### config.mk
export PLATFORM = ihp-sg13g2
export DESIGN_NAME = zoom_nn_2x
export DESIGN_NICKNAME = d
export VERILOG_FILES = /design/src/rtl/zoom_pkg.sv /design/src/rtl/zoom_nn_2x_dest_counter.sv /design/src/rtl/zoom_nn_2x.sv
export SDC_FILE = /design/constraint.sdc
export NUM_CORES = 1
export LEC_CHECK = 0
export ABC_AREA = 0
export BUFFER_PORTS_ARGS = -buffer_cell sg13g2_buf_1
export CAP_MARGIN = 0
export CORE_MARGIN = 24
export CORE_UTILIZATION = 54
export CTS_BUF_LIST = sg13g2_buf_8
export CTS_CLUSTER_DIAMETER = 60
export CTS_CLUSTER_SIZE = 7
export DETAILED_ROUTE_END_ITERATION = 10
export PLACE_DENSITY = 0.93
export SLEW_MARGIN = 10
export SYNTH_ARGS = -nofsm -noshare
export SYNTH_HDL_FRONTEND = slang
export SYNTH_SLANG_ARGS = --single-unit
### constraint.sdc
create_clock -name clk -period 1.54 [get_ports clk]
set_clock_uncertainty 0.15 [all_clocks]
set_input_delay 0.231 -clock clk [delete_from_list [all_inputs] [get_ports clk]]
set_output_delay 0.231 -clock clk [all_outputs]
set_load 0.01 [all_outputs]
### src/rtl/zoom_pkg.sv
// zoom_pkg: shared types and constants for the nearest-neighbour 2x upscaler.
//   PIXEL_W  - pixel data width
//   COORD_W  - source (ROM) coordinate width
//   DCOORD_W - destination coordinate width
//   SCALE    - upscale factor in each dimension
//   zoom_state_e - controller state encoding
package zoom_pkg;

    localparam int unsigned PIXEL_W  = 8;
    localparam int unsigned COORD_W  = 4;
    localparam int unsigned DCOORD_W = 5;
    localparam int unsigned SCALE    = 2;

    typedef enum logic [1:0] {
        StIdle  = 2'd0,
        StFetch = 2'd1,
        StEmit  = 2'd2,
        StDone  = 2'd3
    } zoom_state_e;

endpackage

### src/rtl/zoom_nn_2x_dest_counter.sv
// dest_counter: destination raster counter for the 2x upscaler.
// Walks dx over 0..dst_width-1 and dy over 0..dst_height-1 in raster order.
//   clk, reset  - clock, asynchronous active-high reset
//   clear       - return both counters to zero (takes priority over advance)
//   advance     - step to the next destination pixel; ignored on the last pixel
//   dx, dy      - current destination column / row
//   last        - current position is the final pixel of the frame
module dest_counter
    import zoom_pkg::*;
#(
    parameter int unsigned dst_width  = 8,
    parameter int unsigned dst_height = 8
) (
    input  logic                clk,
    input  logic                reset,
    input  logic                clear,
    input  logic                advance,
    output logic [DCOORD_W-1:0] dx,
    output logic [DCOORD_W-1:0] dy,
    output logic                last
);

    localparam logic [DCOORD_W-1:0] DxMax = DCOORD_W'(dst_width - 1);
    localparam logic [DCOORD_W-1:0] DyMax = DCOORD_W'(dst_height - 1);

    logic [DCOORD_W-1:0] dx_q, dx_d;
    logic [DCOORD_W-1:0] dy_q, dy_d;
    logic                dx_at_max;
    logic                dy_at_max;

    assign dx_at_max = (dx_q == DxMax);
    assign dy_at_max = (dy_q == DyMax);
    assign last      = dx_at_max && dy_at_max;

    always_comb begin
        dx_d = dx_q;
        dy_d = dy_q;
        if (clear) begin
            dx_d = '0;
            dy_d = '0;
        end else if (advance && !last) begin
            // Counters hold on the final pixel; the next frame clears them.
            if (dx_at_max) begin
                dx_d = '0;
                dy_d = dy_q + DCOORD_W'(1);
            end else begin
                dx_d = dx_q + DCOORD_W'(1);
            end
        end
    end

    always_ff @(posedge clk or posedge reset) begin
        if (reset) begin
            dx_q <= '0;
            dy_q <= '0;
        end else begin
            dx_q <= dx_d;
            dy_q <= dy_d;
        end
    end

    assign dx = dx_q;
    assign dy = dy_q;

endmodule

### src/rtl/zoom_nn_2x.sv
// zoom_nn_2x: nearest-neighbour 2x upscaler fed by a combinational pixel ROM.
// On start, walks the (2*img_width) x (2*img_height) destination raster, fetches
// each source pixel at (dx/2, dy/2) and emits it on a valid/ready stream tagged
// with its destination coordinates.
//   clk, reset      - clock, asynchronous active-high reset
//   start           - begin a frame (sampled only when idle)
//   x, y            - source address to the ROM
//   pixel_in        - ROM data for (x, y)
//   pixel_in_valid  - ROM data valid
//   out_pixel       - upscaled pixel
//   out_x, out_y    - destination coordinates of out_pixel
//   out_valid       - output beat valid
//   out_ready       - downstream accepts the beat
//   busy            - frame in progress
//   done            - one-cycle pulse after the last beat is accepted
module zoom_nn_2x
    import zoom_pkg::*;
#(
    parameter int unsigned img_width  = 4,
    parameter int unsigned img_height = 4
) (
    input  logic                clk,
    input  logic                reset,
    input  logic                start,
    output logic [COORD_W-1:0]  x,
    output logic [COORD_W-1:0]  y,
    input  logic [PIXEL_W-1:0]  pixel_in,
    input  logic                pixel_in_valid,
    output logic [PIXEL_W-1:0]  out_pixel,
    output logic [DCOORD_W-1:0] out_x,
    output logic [DCOORD_W-1:0] out_y,
    output logic                out_valid,
    input  logic                out_ready,
    output logic                busy,
    output logic                done
);

    if (img_width < 1 || img_width > 16) begin : g_bad_width
        $error("zoom_nn_2x: img_width must be in 1..16");
    end
    if (img_height < 1 || img_height > 16) begin : g_bad_height
        $error("zoom_nn_2x: img_height must be in 1..16");
    end

    zoom_state_e         state_q;
    logic [DCOORD_W-1:0] dx;
    logic [DCOORD_W-1:0] dy;
    logic                last;
    logic                cnt_clear;
    logic                cnt_advance;
    logic                handshake;

    assign handshake   = out_valid && out_ready;
    assign cnt_clear   = (state_q == StIdle) && start;
    assign cnt_advance = (state_q == StEmit) && handshake;

    dest_counter #(
        .dst_width  (img_width * SCALE),
        .dst_height (img_height * SCALE)
    ) u_dest_counter (
        .clk     (clk),
        .reset   (reset),
        .clear   (cnt_clear),
        .advance (cnt_advance),
        .dx      (dx),
        .dy      (dy),
        .last    (last)
    );

    // Dropping the LSB of each destination coordinate divides by SCALE = 2.
    assign x = dx[DCOORD_W-1:1];
    assign y = dy[DCOORD_W-1:1];

    always_ff @(posedge clk or posedge reset) begin
        if (reset) begin
            state_q   <= StIdle;
            out_pixel <= '0;
            out_x     <= '0;
            out_y     <= '0;
            out_valid <= 1'b0;
            busy      <= 1'b0;
            done      <= 1'b0;
        end else begin
            done <= 1'b0;
            unique case (state_q)
                StIdle: begin
                    if (start) begin
                        state_q <= StFetch;
                        busy    <= 1'b1;
                    end
                end
                StFetch: begin
                    // Address is held by the counter until the ROM answers.
                    if (pixel_in_valid) begin
                        out_pixel <= pixel_in;
                        out_x     <= dx;
                        out_y     <= dy;
                        out_valid <= 1'b1;
                        state_q   <= StEmit;
                    end
                end
                StEmit: begin
                    // Output registers are untouched until the beat is taken.
                    if (handshake) begin
                        out_valid <= 1'b0;
                        if (last) begin
                            state_q <= StDone;
                            busy    <= 1'b0;
                            done    <= 1'b1;
                        end else begin
                            state_q <= StFetch;
                        end
                    end
                end
                StDone: begin
                    state_q <= StIdle;
                end
                default: begin
                    state_q <= StIdle;
                end
            endcase
        end
    end

endmodule
==> results of run 1 <==
[cells in the final DEF (no fill, tap or decap)]
| cell | n |
|---|---|
| buf_1 | 46 |
| dfrbpq_1 | 33 |
| mux2_1 | 19 |
| inv_1 | 13 |
| o21ai_1 | 12 |
| buf_8 | 9 |
| a21oi_1 | 8 |
| nand2_1 | 7 |
| nor2_1 | 6 |
| nand3_1 | 4 |
| buf_2 | 4 |
| and2_1 | 3 |
| nand4_1 | 3 |
| or3_1 | 3 |
| or2_1 | 2 |
| nand3b_1 | 2 |
| nor3_1 | 2 |
| or4_1 | 2 |
| nor2b_1 | 1 |
| nand2b_1 | 1 |
| nor4_2 | 1 |
| nor2b_2 | 1 |
| and3_1 | 1 |
| and4_1 | 1 |
| xnor2_1 | 1 |
[cells by family after synthesis]
family                    count (synthesis)  share of synthesized area (%)
xor gates and xnor gates                  1                          0.541
and+or+nand+nor                          40                           14.9
buffers and inverters                    19                           4.80
DFF                                      33                           60.2
AOI/OAI and AO/OA                        20                           6.76
muxes                                    19                           12.8
[power groups by stage]
stage               registers (W)  logic, W  clock network, W
floorplan                 0.00148  0.000230                 0
global placement          0.00146  0.000378                 0
detailed placement        0.00147  0.000388                 0
CTS                       0.00146  0.000401          0.000698
global route              0.00147  0.000433          0.000740
finish                    0.00146  0.000391          0.000694
[metrics by stage]
stage | hold slack, ps | worst slack (ps) | total power [W]
after floorplan | 132 | 360 | 0.00171
after global placement | 140 | 236 | 0.00184
after detailed placement | 144 | 137 | 0.00185
after CTS | 100 | 140 | 0.00256
after global routing | 100 | 39.4 | 0.00264
final | 105 | 138 | 0.00254
[state kept, by name, indices dropped and copies added, names as in the netlist, 2 cells and up]
| name | cells |
|---|---|
| out_pixel | 8 |
| state_q | 2 |
| out_x | 5 |
| u_dest_counter.dx | 5 |
| u_dest_counter.dy | 5 |
| out_y | 5 |
[per-layer routing]
| metal | global-route usage (%) | up-vias |
|---|---|---|
| Metal4 | 0 | 0 |
| Metal5 | 0 | - |
| Metal1 | - | 585 |
| Metal2 | 16.8 | 551 |
| Metal3 | 7.28 | 51 |
[final timing paths]
check | endpoint | slack, ps | cells past startpoint
worst min-delay path | out_pixel[3]$_DFFE_PP0P_ | 110 | 2
max in group asynchronous | out_y[4]$_DFFE_PP0P_ | 610 | 4
worst max-delay path | u_dest_counter.dy[1]$_DFFE_PP0P_ | 140 | 4
worst min register to register | busy$_DFFE_PP0P_ | 160 | 2
min in group asynchronous | u_dest_counter.dx[0]$_DFFE_PP0P_ | 250 | 2
worst max register to register | u_dest_counter.dy[1]$_DFFE_PP0P_ | 140 | 4
[cell type report]
type / instances / area share [%]
Inverter: 6 / 1.02
Multi-Input combinational cell: 80 / 29.3
Sequential cell: 33 / 50.4
Clock buffer: 9 / 6.61
Clock inverter: 7 / 1.19
Timing Repair Buffer: 50 / 11.5
==> impl_table.tex, run 1 <==
\begin{tabular}{lr}
\hline
Metric & Value \\
\hline
\multicolumn{2}{l}{\textbf{Routing}} \\
\quad Via total after detailed routing & 1,187 \\
\quad Routed Metal3 length & 2070 µm \\
\quad Uppermost layer routed & Metal4 \\
\quad Via-per-instance ratio & 6.42 \\
\quad Starting DRC count in detailed routing & 84 \\
\quad Wire length on Metal2 & 3260 µm \\
\quad Iteration count of the initial detailed-routing pass & 4 \\
\quad Drt wl/cell & 30.1 µm \\
\quad Metal4 wire length & 227 µm \\
\quad Post-detailed-routing wire length & 5560 µm \\
\quad Remaining antenna violation count after routing & 0 \\
\quad DRC & 0 \\
\multicolumn{2}{l}{\textbf{Cells and area}} \\
\quad \# diodes & 0 \\
\quad Area Overhead vs Synth & 19.5\% \\
\quad Sequential cell area & 1620 µm² \\
\quad Total Nets Final & 193 \\
\quad Fraction of final layout cells with drive strength greater than 1 & 8.11\% \\
\quad Final instance count without filler cells & 185 \\
\quad Fin area & 3210 µm² \\
\quad Post-Route Utilization & 67.3\% \\
\quad Footprint of the multi-input gates & 940 µm² \\
\quad Total of fill cells in the finished design & 209 \\
\multicolumn{2}{l}{\textbf{Synth}} \\
\quad Mapped cell area & 2690 µm² \\
\quad Count of synthesis-stage warnings from yosys & 1 \\
\quad Most used standard cells in the synthesized netlist & dfrbpq\_1, mux2\_1, buf\_1, o21ai\_1, a21oi\_1 \\
\quad Cell with the most instances after synthesis & dfrbpq\_1 \\
\quad Number of storage elements in the synthesis netlist & 33 \\
\quad Post-synth top area cell & dfrbpq\_1 \\
\quad Main area contributors after synthesis & dfrbpq\_1, mux2\_1, o21ai\_1 \\
\quad Main flop type after synthesis & dfrbpq\_1 \\
\quad Mapped Cells & 132 \\
\quad Distinct cell type count of the synthesized netlist & 24 \\
\quad Post-synth net total & 145 \\
\quad Top-area cell type share of the netlist area & 60.2\% \\
\quad Sequential element share of the synthesized area & 60.2\% \\
\quad Synthesized area per cell & 20.3 µm² \\
\multicolumn{2}{l}{\textbf{Floorplanning}} \\
\quad Chip width & 119 µm \\
\quad Total I/O pin count & 42 \\
\quad Tap cells & 0 \\
\quad Placeable core area & 4770 µm² \\
\quad Full die area & 14,000 µm² \\
\quad Die height & 119 µm \\
\quad Starting utilization of the core area & 56.3\% \\
\quad Number of placement rows & 18 \\
\multicolumn{2}{l}{\textbf{Placement}} \\
\quad Final weighted congestion in routability-driven placement & 0.519 \\
\quad Count of port buffers added during placement & 41 \\
\quad Count of placed standard cells including taps & 169 \\
\quad Post-detailed-placement half-perimeter wirelength & 3960 µm \\
\quad Post-place instance area & 2960 µm² \\
\multicolumn{2}{l}{\textbf{Power and ir drop}} \\
\quad Switching power share of the total & 20.6\% \\
\quad Share of power burned in registers & 57.3\% \\
\quad Total power density per cell area & 792 nW/µm² \\
\quad Cell Int Power & 0.00202 W \\
\quad Switching power & 0.000524 W \\
\quad Combinational group share of total power & 15.4\% \\
\quad Static Leakage & 121 nW \\
\quad Maximum ir drop on the vdd rail & 0.00398 V \\
\quad Power share of the clock group & 27.3\% \\
\multicolumn{2}{l}{\textbf{GRT}} \\
\quad Pin count of the biggest net entering global routing & 9 \\
\quad Total congestion overflow after global routing & 0 \\
\quad Wire length of the first global-routing pass & 8630 µm \\
\quad Antenna violations before repair & 0 \\
\quad Number of global-route vias before repair & 1,174 \\
\quad All-Layer GR Usage & 5.71\% \\
\multicolumn{2}{l}{\textbf{CTS}} \\
\quad Number of levels the H-tree was split into & 3 \\
\quad Post-cts hold buffer count & 0 \\
\quad Clock transition at the register clock pins on the worst setup and hold paths after CTS & 30 ps \\
\quad Insertion delay of the later-clocked pin in the worst-skew pair & 170 ps \\
\quad Total of cells resized after clock tree synthesis & 0 \\
\quad Post-CTS setup buffer count & 0 \\
\quad Root Driver & buf\_8 \\
\quad TritonCTS Buffers & 9 \\
\quad Sinks on the clock net & 33 \\
\quad TritonCTS clock tree & done \\
\quad Maximum buffer depth of the clock tree & 2 \\
\multicolumn{2}{l}{\textbf{Timing}} \\
\quad Number of max-slew violations in the final report & 0 \\
\quad Hold violation total from the final report & 0 \\
\quad Period utilisation layout & 91.0\% \\
\quad Achievable Freq & 713 MHz \\
\quad Post-route setup TNS & 0 ps \\
\quad Final-report setup violation count & 0 \\
\quad Number of max-fanout violations in the final report & 0 \\
\quad RSZ-0062 raised after global routing & false \\
\quad Max-Slew Margin vs Limit & 86.4\% \\
\quad Final min period & 1400 ps \\
\quad Slew @ Worst Pin & 341 ps \\
\multicolumn{2}{l}{\textbf{Worst setup path}} \\
\quad Largest fanout on the critical path & 7 \\
\quad Worst Setup End Kind & flip-flop \\
\quad Critical path cell sequence & nor2b\_2 -> nand4\_1 -> nor2\_1 -> mux2\_1 \\
\quad Kind of cell adding the most delay to the critical path & simple AND/OR/NAND/NOR gates \\
\quad CP max stage cell & nand4\_1 \\
\quad Worst reg2reg path startpoint & state\_q[1]\$\_DFFE\_PP0P\_ \\
\quad Data arrival time of the worst path & 1300 ps \\
\quad Delay of the slowest cell on the worst path & 320 ps \\
\quad Worst setup path startpoint & state\_q[1]\$\_DFFE\_PP0P\_ \\
\quad Count of buffer and inverter cells on the critical path & 0 \\
\quad Crit Path Category & flip-flop to flip-flop \\
\quad Critical path launch point type & flip-flop \\
\quad Required time of the worst setup path & 1440 ps \\
\multicolumn{2}{l}{\textbf{Min path}} \\
\quad Hold Startpoint & pixel\_in[3] \\
\quad Min-Delay Path Class & primary input to flip-flop \\
\multicolumn{2}{l}{\textbf{Job}} \\
\quad Number of violations of the max-capacitance limit & 0 \\
\multicolumn{2}{l}{\textbf{Outcome}} \\
\quad Status & complete, no violations \\
\hline
\end{tabular}
Note: power is estimated with default switching activity, not from simulation.
==> run 2: changes to the inputs <==
--- a/config.mk
+++ b/config.mk
@@ -5,7 +5,7 @@
 export SDC_FILE = /design/constraint.sdc
 export NUM_CORES = 1
 export LEC_CHECK = 0
-export ABC_AREA = 0
+export ABC_AREA = 1
 export BUFFER_PORTS_ARGS = -buffer_cell sg13g2_buf_1
 export CAP_MARGIN = 0
 export CORE_MARGIN = 24
@@ -14,7 +14,7 @@
 export CTS_CLUSTER_DIAMETER = 60
 export CTS_CLUSTER_SIZE = 7
 export DETAILED_ROUTE_END_ITERATION = 10
-export PLACE_DENSITY = 0.93
+export PLACE_DENSITY = 0.92
 export SLEW_MARGIN = 10
 export SYNTH_ARGS = -nofsm -noshare
 export SYNTH_HDL_FRONTEND = slang
==> run 2 against run 1 <==
Net effect:
- cell area increased by 5.0%
- count of clock-buffer cells in the layout is the same
- maximum frequency rose by 17%
- cell count grew 18%
- worst setup slack better by 200 ps
- global-route usage fell by 0.38 points
- critical path type unchanged
- largest cell class unchanged
- largest power group unchanged
- highest routed layer is now Metal5
==> impl_table.tex, run 2 <==
\begin{tabular}{lr}
\hline
Metric & Value \\
\hline
\multicolumn{2}{l}{\textbf{Outcome}} \\
\quad Status & complete, no violations \\
\multicolumn{2}{l}{\textbf{CTS}} \\
\quad Maximum buffer depth of the clock tree & 2 (unchanged) \\
\quad Sinks on the clock net & 33 (unchanged) \\
\quad TritonCTS clock tree & done \\
\quad Post-CTS setup buffer count & 0 (unchanged) \\
\quad Total of cells resized after clock tree synthesis & 0 (unchanged) \\
\quad Number of levels the H-tree was split into & 3 (unchanged) \\
\quad Root Driver & buf\_8 \\
\quad TritonCTS Buffers & 9 (unchanged) \\
\quad Clock transition at the register clock pins on the worst setup and hold paths after CTS & 30 ps (about the same) \\
\quad Post-cts hold buffer count & 0 (unchanged) \\
\quad Insertion delay of the later-clocked pin in the worst-skew pair & 170 ps (about the same) \\
\multicolumn{2}{l}{\textbf{Power and ir drop}} \\
\quad Switching power share of the total & 21.3\% (+0.62 points) \\
\quad Cell Int Power & 0.00204 W (+1.0\%) \\
\quad Total design power & 0.00259 W (+1.8\%) \\
\quad Total power density per cell area & 768 nW/µm² (-3.1\%) \\
\quad Maximum ir drop on the vdd rail & 0.00461 V (+16\%) \\
\quad Switching power & 0.000550 W (+4.9\%) \\
\quad Power share of the clock group & 26.5\% (-0.8 points) \\
\quad Static Leakage & 118 nW (-2.4\%) \\
\quad Share of power burned in registers & 55.9\% (-1.4 points) \\
\quad Combinational group share of total power & 17.6\% (+2.2 points) \\
\multicolumn{2}{l}{\textbf{Cells and area}} \\
\quad Leading cell type in the layout, fill and taps excluded & buf\_1 \\
\quad Total Nets Final & 227 (+18\%) \\
\quad Register containing the most flip-flops in the final layout & out\_pixel \\
\quad Area Overhead vs Synth & 18.9\% \\
\quad Number of flip-flops in the largest register & 8 (unchanged) \\
\quad \# diodes & 0 (unchanged) \\
\quad Leading cell types in the layout, fill and taps excluded & buf\_1, nand2\_1, dfrbpq\_1 \\
\quad Fraction of final layout cells with drive strength greater than 1 & 9.59\% (+1.5 points) \\
\quad Fin area & 3370 µm² (+5.0\%) \\
\multicolumn{2}{l}{\textbf{Worst setup path}} \\
\quad Depth of the worst register-to-register path & 5 (+1) \\
\quad Worst Setup End Kind & flip-flop \\
\quad Number of cells on the critical path & 5 (+1) \\
\quad Crit Path Category & flip-flop to flip-flop \\
\quad Required time of the worst setup path & 1430 ps (about the same) \\
\quad Critical path destination & out\_pixel[2]\$\_DFFE\_PP0P\_ \\
\quad Setup slack on the worst flop-to-flop path & 340 ps (+200 ps) \\
\quad Worst reg2reg path startpoint & state\_q[0]\$\_DFFE\_PP0P\_ \\
\quad Count of buffer and inverter cells on the critical path & 2 (+2) \\
\quad Worst setup path startpoint & state\_q[0]\$\_DFFE\_PP0P\_ \\
\quad Largest fanout on the critical path & 8 (+1) \\
\quad Critical path cell sequence & inv\_2 -> nor2\_1 -> nand2\_1 -> buf\_1 -> mux2\_1 \\
\quad Kind of cell adding the most delay to the critical path & simple AND/OR/NAND/NOR gates \\
\quad FF-to-FF End & out\_pixel[2]\$\_DFFE\_PP0P\_ \\
\quad Critical path launch point type & flip-flop \\
\quad CP max stage cell & nand2\_1 \\
\quad Data arrival time of the worst path & 1100 ps (-200 ps) \\
\quad Delay of the slowest cell on the worst path & 230 ps (-90 ps) \\
\multicolumn{2}{l}{\textbf{Synth}} \\
\quad Synthesized area per cell & 17.5 µm² (-14\%) \\
\quad Sequential element share of the synthesized area & 57.0\% (-3.2 points) \\
\quad Post-synth net total & 175 (+21\%) \\
\quad Distinct cell type count of the synthesized netlist & 24 (unchanged) \\
\quad Number of storage elements in the synthesis netlist & 33 (unchanged) \\
\quad Top-area cell type share of the netlist area & 57.0\% (-3.2 points) \\
\quad Mapped Cells & 162 (+23\%) \\
\quad Mapped cell area & 2840 µm² (+5.6\%) \\
\quad Count of synthesis-stage warnings from yosys & 1 (unchanged) \\
\quad Main flop type after synthesis & dfrbpq\_1 \\
\quad Main area contributors after synthesis & dfrbpq\_1, nand2\_1, mux2\_1 \\
\quad Most used standard cells in the synthesized netlist & dfrbpq\_1, nand2\_1, nand3\_1 \\
\quad Post-synth top area cell & dfrbpq\_1 \\
\multicolumn{2}{l}{\textbf{Min path}} \\
\quad Min-Delay Path Class & primary input to flip-flop \\
\quad Hold Startpoint & pixel\_in[3] \\
\multicolumn{2}{l}{\textbf{Routing}} \\
\quad Iteration count of the initial detailed-routing pass & 4 (unchanged) \\
\quad Starting DRC count in detailed routing & 92 (+9.5\%) \\
\quad Via total after detailed routing & 1,188 (+0.084\%) \\
\quad Via-per-instance ratio & 5.42 (-15\%) \\
\quad Post-detailed-routing wire length & 5100 µm (-8.4\%) \\
\quad DRC & 0 (unchanged) \\
\quad Drt wl/cell & 23.3 µm (-23\%) \\
\quad Remaining antenna violation count after routing & 0 (unchanged) \\
\multicolumn{2}{l}{\textbf{Timing}} \\
\quad Hold violation total from the final report & 0 (unchanged) \\
\quad Slew @ Worst Pin & 296 ps (-45.4 ps) \\
\quad Final-report setup violation count & 0 (unchanged) \\
\quad RSZ-0062 raised after global routing & false \\
\quad Max-Slew Margin vs Limit & 88.2\% (+1.8 points) \\
\quad Least setup slack across all paths after layout & 338 ps (+200 ps) \\
\quad Post-route setup TNS & 0 ps (unchanged) \\
\quad Number of max-slew violations in the final report & 0 (unchanged) \\
\quad Achievable Freq & 832 MHz (+17\%) \\
\quad Period utilisation layout & 78.1\% (-13 points) \\
\quad Number of max-fanout violations in the final report & 0 (unchanged) \\
\quad Final min period & 1200 ps (-200 ps) \\
\multicolumn{2}{l}{\textbf{Placement}} \\
\quad Post-detailed-placement half-perimeter wirelength & 4050 µm (+2.2\%) \\
\quad Final weighted congestion in routability-driven placement & 0.569 (+9.6\%) \\
\quad Post-place instance area & 3120 µm² (+5.5\%) \\
\quad Pre-CTS worst setup slack & 340 ps (+203 ps) \\
\quad Count of port buffers added during placement & 41 (unchanged) \\
\multicolumn{2}{l}{\textbf{Floorplanning}} \\
\quad Number of placement rows & 18 (unchanged) \\
\quad Full die area & 14,500 µm² (+3.3\%) \\
\quad Starting utilization of the core area & 57.9\% (+1.6 points) \\
\quad Placeable core area & 4900 µm² (+2.7\%) \\
\quad Chip width & 120 µm (+1.6\%) \\
\quad Tap cells & 0 (unchanged) \\
\quad Die height & 120 µm (+1.6\%) \\
\quad Total I/O pin count & 42 (unchanged) \\
\multicolumn{2}{l}{\textbf{GRT}} \\
\quad All-Layer GR Usage & 5.34\% (-0.38 points) \\
\quad Total congestion overflow after global routing & 0 (unchanged) \\
\quad Pin count of the biggest net entering global routing & 9 (unchanged) \\
\quad Antenna violations before repair & 0 (unchanged) \\
\quad Number of global-route vias before repair & 1,273 (+8.4\%) \\
\quad Wire length of the first global-routing pass & 8270 µm (-4.2\%) \\
\multicolumn{2}{l}{\textbf{Job}} \\
\quad Number of violations of the max-capacitance limit & 0 (unchanged) \\
\hline
\end{tabular}
[run 2: worst register-to-register path, delay by kind of cell, from the launching register on]
kind	cells	stage delay [ps]
flip-flops	1	170
AND/OR/NAND/NOR	2	310
multiplexers	1	180
buffers and inverters	2	270
[run 2: power by group through the flow]
stage	Combinational [W]	Sequential, W	Clock, W
floorplan	0.000288	0.00148	0
global placement	0.000449	0.00145	0
detailed placement	0.000456	0.00146	0
CTS	0.000461	0.00145	0.000696
global route	0.000505	0.00146	0.000737
finish	0.000454	0.00145	0.000686
[run 2: worst min-delay path by stage]
| stage | cells after the start | slack [ps] | end |
|---|---|---|---|
| finish | 2 | 110 | out_pixel[3]$_DFFE_PP0P_ |
| global route | 2 | 100 | out_pixel[3]$_DFFE_PP0P_ |
| CTS | 2 | 110 | out_pixel[4]$_DFFE_PP0P_ |
| detailed placement | 2 | 130 | out_x[0]$_DFFE_PP0P_ |
| global placement | 2 | 130 | out_x[0]$_DFFE_PP0P_ |
| floorplan | 2 | 140 | busy$_DFFE_PP0P_ |
[run 2: layer usage]
| metal | routed length [µm] | up-vias | global-route usage, % |
|---|---|---|---|
| Metal5 | 3 | - | 0 |
| Metal4 | 73 | 2 | 0.0330 |
| Metal3 | 2540 | 11 | 9.02 |
| Metal2 | 2480 | 521 | 12.7 |
| Metal1 | - | 654 | - |
[run 2: layout make-up]
| type | count | area [µm²] |
|---|---|---|
| Multi-Input combinational cell | 101 | 1030 |
| Fill cell | 226 | 1530 |
| Clock inverter | 7 | 38.1 |
| Timing Repair Buffer | 55 | 401 |
| Inverter | 14 | 78.0 |
| Clock buffer | 9 | 212 |
| Sequential cell | 33 | 1620 |
[run 2: kinds of logic (layout without fill, tap and decap cells)]
| kind of cell | Yosys count | in the layout | share of synthesized area, % |
|---|---|---|---|
| compound gates | 9 | 9 | 2.88 |
| xor+xnor | 5 | 5 | 2.56 |
| buf+inv | 28 | 85 | 6.85 |
| flops | 33 | 33 | 57.0 |
| mux | 12 | 12 | 7.74 |
| simple gates | 75 | 75 | 23.0 |
[run 2: metrics by stage]
stage	util, %	hold slack [ps]	std cells
floorplan	-	142	162
global placement	63.7	127	203
detailed placement	63.7	130	203
CTS	68.8	105	219
global route	68.8	104	219
finish	68.8	113	219
==> run 3: changes to the inputs <==
--- a/config.mk
+++ b/config.mk
@@ -9,12 +9,12 @@
 export BUFFER_PORTS_ARGS = -buffer_cell sg13g2_buf_1
 export CAP_MARGIN = 0
 export CORE_MARGIN = 24
-export CORE_UTILIZATION = 54
+export CORE_UTILIZATION = 49
 export CTS_BUF_LIST = sg13g2_buf_8
 export CTS_CLUSTER_DIAMETER = 60
 export CTS_CLUSTER_SIZE = 7
 export DETAILED_ROUTE_END_ITERATION = 10
-export PLACE_DENSITY = 0.92
+export PLACE_DENSITY = 0.88
 export SLEW_MARGIN = 10
 export SYNTH_ARGS = -nofsm -noshare
 export SYNTH_HDL_FRONTEND = slang
==> constraint.sdc (replaced) <==
create_clock -name clk -period 1.05 [get_ports clk]
set_clock_uncertainty 0.15 [all_clocks]
set_input_delay 0.1575 -clock clk [delete_from_list [all_inputs] [get_ports clk]]
set_output_delay 0.1575 -clock clk [all_outputs]
set_load 0.01 [all_outputs]
==> run 3 against run 2 <==
Net effect:
- the run now ends with setup timing unresolved
- first-iteration DRC count shrank 12%
- combinational power grew 87%
- count of clock-buffer cells in the layout is the same
- worst hold slack lost 79 ps
- maximum frequency grew 9.5%
- cell count grew 12%
- via count grew 16%
- core utilization shrank 1.8 points
- critical path type unchanged
==> impl_table.tex, run 3 (synthesis results as in run 2) <==
\begin{tabular}{lr}
\hline
Metric & Value \\
\hline
\multicolumn{2}{l}{\textbf{Timing}} \\
\quad Worst hold slack across all endpoints & 34.7 ps (-78.8 ps) \\
\quad Final min period & 1100 ps (-104 ps) \\
\quad Number of max-fanout violations in the final report & 0 (unchanged) \\
\quad Period utilisation layout & 105\% (+27 points) \\
\quad Final-report setup violation count & 6 (+6) \\
\quad Achievable Freq & 911 MHz (+9.5\%) \\
\quad RSZ-0062 raised after global routing & true \\
\quad Max-Slew Margin vs Limit & 91.1\% (+2.9 points) \\
\quad Number of max-slew violations in the final report & 0 (unchanged) \\
\quad Hold violation total from the final report & 0 (unchanged) \\
\quad Slew @ Worst Pin & 223 ps (-72.4 ps) \\
\quad Least setup slack across all paths after layout & -48.0 ps (-386 ps) \\
\multicolumn{2}{l}{\textbf{Cells and area}} \\
\quad Total Nets Final & 254 (+12\%) \\
\quad Leading cell types in the layout, fill and taps excluded & buf\_1, nand2\_1, dfrbpq\_1 \\
\quad Number of flip-flops in the largest register & 8 (unchanged) \\
\quad Area Overhead vs Synth & 28.7\% \\
\quad Total of fill cells in the finished design & 252 (+12\%) \\
\quad \# diodes & 0 (unchanged) \\
\quad Final instance count without filler cells & 246 (+12\%) \\
\quad Fraction of final layout cells with drive strength greater than 1 & 16.7\% (+7.1 points) \\
\quad Register containing the most flip-flops in the final layout & out\_pixel \\
\quad Leading cell type in the layout, fill and taps excluded & buf\_1 \\
\multicolumn{2}{l}{\textbf{CTS}} \\
\quad TritonCTS Buffers & 9 (unchanged) \\
\quad Sinks on the clock net & 33 (unchanged) \\
\quad Number of levels the H-tree was split into & 3 (unchanged) \\
\quad Maximum buffer depth of the clock tree & 2 (unchanged) \\
\quad Post-cts hold buffer count & 0 (unchanged) \\
\quad Insertion delay of the later-clocked pin in the worst-skew pair & 170 ps (about the same) \\
\quad TritonCTS clock tree & done \\
\quad Root Driver & buf\_8 \\
\quad Clock transition at the register clock pins on the worst setup and hold paths after CTS & 30 ps (about the same) \\
\multicolumn{2}{l}{\textbf{GRT}} \\
\quad All-Layer GR Usage & 5.53\% (+0.20 points) \\
\quad Total congestion overflow after global routing & 0 (unchanged) \\
\quad Wire length of the first global-routing pass & 9460 µm (+14\%) \\
\quad Pin count of the biggest net entering global routing & 9 (unchanged) \\
\quad Number of global-route vias before repair & 1,406 (+10\%) \\
\quad Antenna violations before repair & 0 (unchanged) \\
\multicolumn{2}{l}{\textbf{Min path}} \\
\quad Min-Delay Path Class & primary input to flip-flop \\
\quad Hold Startpoint & pixel\_in[7] \\
\quad Hold path cells & 2 (unchanged) \\
\quad End point of the worst hold path & out\_pixel[7]\$\_DFFE\_PP0P\_ \\
\multicolumn{2}{l}{\textbf{Routing}} \\
\quad Starting DRC count in detailed routing & 81 (-12\%) \\
\quad Post-detailed-routing wire length & 6260 µm (+23\%) \\
\quad Via total after detailed routing & 1,374 (+16\%) \\
\quad Drt wl/cell & 25.5 µm (+9.4\%) \\
\quad Remaining antenna violation count after routing & 0 (unchanged) \\
\quad Iteration count of the initial detailed-routing pass & 4 (unchanged) \\
\quad Via-per-instance ratio & 5.59 (+3.0\%) \\
\quad DRC & 0 (unchanged) \\
\multicolumn{2}{l}{\textbf{Floorplanning}} \\
\quad Number of placement rows & 19 (+1) \\
\quad Die height & 124 µm (+3.0\%) \\
\quad Placeable core area & 5450 µm² (+11\%) \\
\quad Tap cells & 0 (unchanged) \\
\quad Chip width & 124 µm (+3.0\%) \\
\quad Full die area & 15,400 µm² (+6.1\%) \\
\quad Starting utilization of the core area & 52.1\% (-5.8 points) \\
\quad Total I/O pin count & 42 (unchanged) \\
\multicolumn{2}{l}{\textbf{Placement}} \\
\quad Final weighted congestion in routability-driven placement & 0.543 (-4.5\%) \\
\quad Post-detailed-placement half-perimeter wirelength & 4460 µm (+10\%) \\
\quad Count of port buffers added during placement & 41 (unchanged) \\
\quad Count of placed standard cells including taps & 221 (+8.9\%) \\
\multicolumn{2}{l}{\textbf{Worst setup path}} \\
\quad FF-to-FF End & u\_dest\_counter.dy[2]\$\_DFFE\_PP0P\_ \\
\quad Critical path launch point type & flip-flop \\
\quad Worst Setup End Kind & flip-flop \\
\quad Depth of the worst register-to-register path & 9 (+4) \\
\quad Setup slack on the worst flop-to-flop path & -50 ps (-390 ps) \\
\quad CP max stage cell & dfrbpq\_1 \\
\quad Largest fanout on the critical path & 6 (-2) \\
\quad Data arrival time of the worst path & 1000 ps (-100 ps) \\
\quad Critical path cell sequence & inv\_2 -> nand2\_2 -> nor2\_2 -> buf\_1 -> nand3\_1 -> buf\_2 -> nand2\_2 -> nand2b\_2 -> nand2\_1 \\
\quad Number of cells on the critical path & 9 (+4) \\
\quad Worst reg2reg path startpoint & state\_q[0]\$\_DFFE\_PP0P\_ \\
\quad Most repeated library cell on the critical path & nand2\_2 \\
\quad Required time of the worst setup path & 950 ps (-480 ps) \\
\quad Kind of cell adding the most delay to the critical path & simple AND/OR/NAND/NOR gates \\
\quad Crit Path Category & flip-flop to flip-flop \\
\quad Count of buffer and inverter cells on the critical path & 3 (+1) \\
\quad Delay of the slowest cell on the worst path & 180 ps (-50 ps) \\
\multicolumn{2}{l}{\textbf{Power and ir drop}} \\
\quad Cell Int Power & 0.00310 W (+52\%) \\
\quad Combinational group share of total power & 21.2\% (+3.6 points) \\
\quad Switching power share of the total & 22.7\% (+1.4 points) \\
\quad Static Leakage & 138 nW (+17\%) \\
\quad Total power density per cell area & 1100 nW/µm² (+43\%) \\
\quad Maximum ir drop on the vdd rail & 0.0142 V (+210\%) \\
\quad Switching power & 0.000908 W (+65\%) \\
\quad Share of power burned in registers & 53.2\% (-2.7 points) \\
\quad Power share of the clock group & 25.6\% (-0.9 points) \\
\multicolumn{2}{l}{\textbf{Outcome}} \\
\quad Status & complete, but fails checks \\
\quad Violated checks & setup timing \\
\multicolumn{2}{l}{\textbf{Job}} \\
\quad Number of violations of the max-capacitance limit & 0 (unchanged) \\
\hline
\end{tabular}
run 3: cell types whose count changed in the layout (fill, tap and decap cells not counted), sizes merged:
cell,before,now
buf,64,91
run 3: worst reg2reg max path: cells and delay by family, from the launching register on:
| kind | cells | stage delay (ps) |
|---|---|---|
| buf+inv | 3 | 280 |
| flops | 1 | 180 |
| simple gates | 6 | 390 |
run 3: how the worst max path moves through the flow:
stage	from	to	slack, ps
after detailed placement	state_q[0]$_DFFE_PP0P_	out_pixel[1]$_DFFE_PP0P_	-20
after CTS	state_q[1]$_DFFE_PP0P_	u_dest_counter.dx[3]$_DFFE_PP0P_	3
after global placement	state_q[0]$_DFFE_PP0P_	out_pixel[1]$_DFFE_PP0P_	40
after global routing	state_q[0]$_DFFE_PP0P_	u_dest_counter.dy[2]$_DFFE_PP0P_	-120
after floorplan	out_valid$_DFFE_PP0P_	u_dest_counter.dy[2]$_DFFE_PP0P_	0.8
final	state_q[0]$_DFFE_PP0P_	u_dest_counter.dy[2]$_DFFE_PP0P_	-50
run 3: power groups by stage:
stage / Clock, W / Combinational [W] / Sequential, W
3_5_place_dp: 0 / 0.000779 / 0.00213
5_1_grt: 0.00109 / 0.000923 / 0.00215
6_report: 0.00103 / 0.000849 / 0.00213
2_1_floorplan: 0 / 0.000423 / 0.00217
3_3_place_gp: 0 / 0.000754 / 0.00212
4_1_cts: 0.00102 / 0.000809 / 0.00212
run 3: metal layers:
metal,part of all wire (%),wire [µm],GRT usage (%),up-vias
Metal1,-,-,-,713
Metal2,54,3410,14.5,633
Metal3,43,2680,8.37,28
Metal4,2.8,174,0,0
Metal5,0,0,0,-
run 3: what timing repair did:
action                                  CTS  global route
endpoints found under the setup margin   14            29
pin swaps                                 2             8
setup buffers                             1             8
resized for setup                         4             7
run 3: stage by stage:
step	setup TNS (ps)	setup slack (ps)	cell area, µm²	util, %	power, W
floorplan	0	0.771	2840	-	0.00259
global placement	0	37.7	3300	60.7	0.00287
detailed placement	-111	-24.7	3300	60.7	0.00291
CTS	0	3.21	3570	65.6	0.00396
global route	-982	-118	3650	67.0	0.00416
finish	-197	-48.0	3650	67.0	0.00401
run 3: area by class of cell:
cell class / count / area (µm²) / area share, %
clock buffer: 9 / 212 / 5.82
clock inverter: 7 / 38.1 / 1.04
inverter: 14 / 81.6 / 2.24
multi-input combinational: 101 / 1040 / 28.4
sequential: 33 / 1620 / 44.5
timing repair buffer: 82 / 659 / 18.1
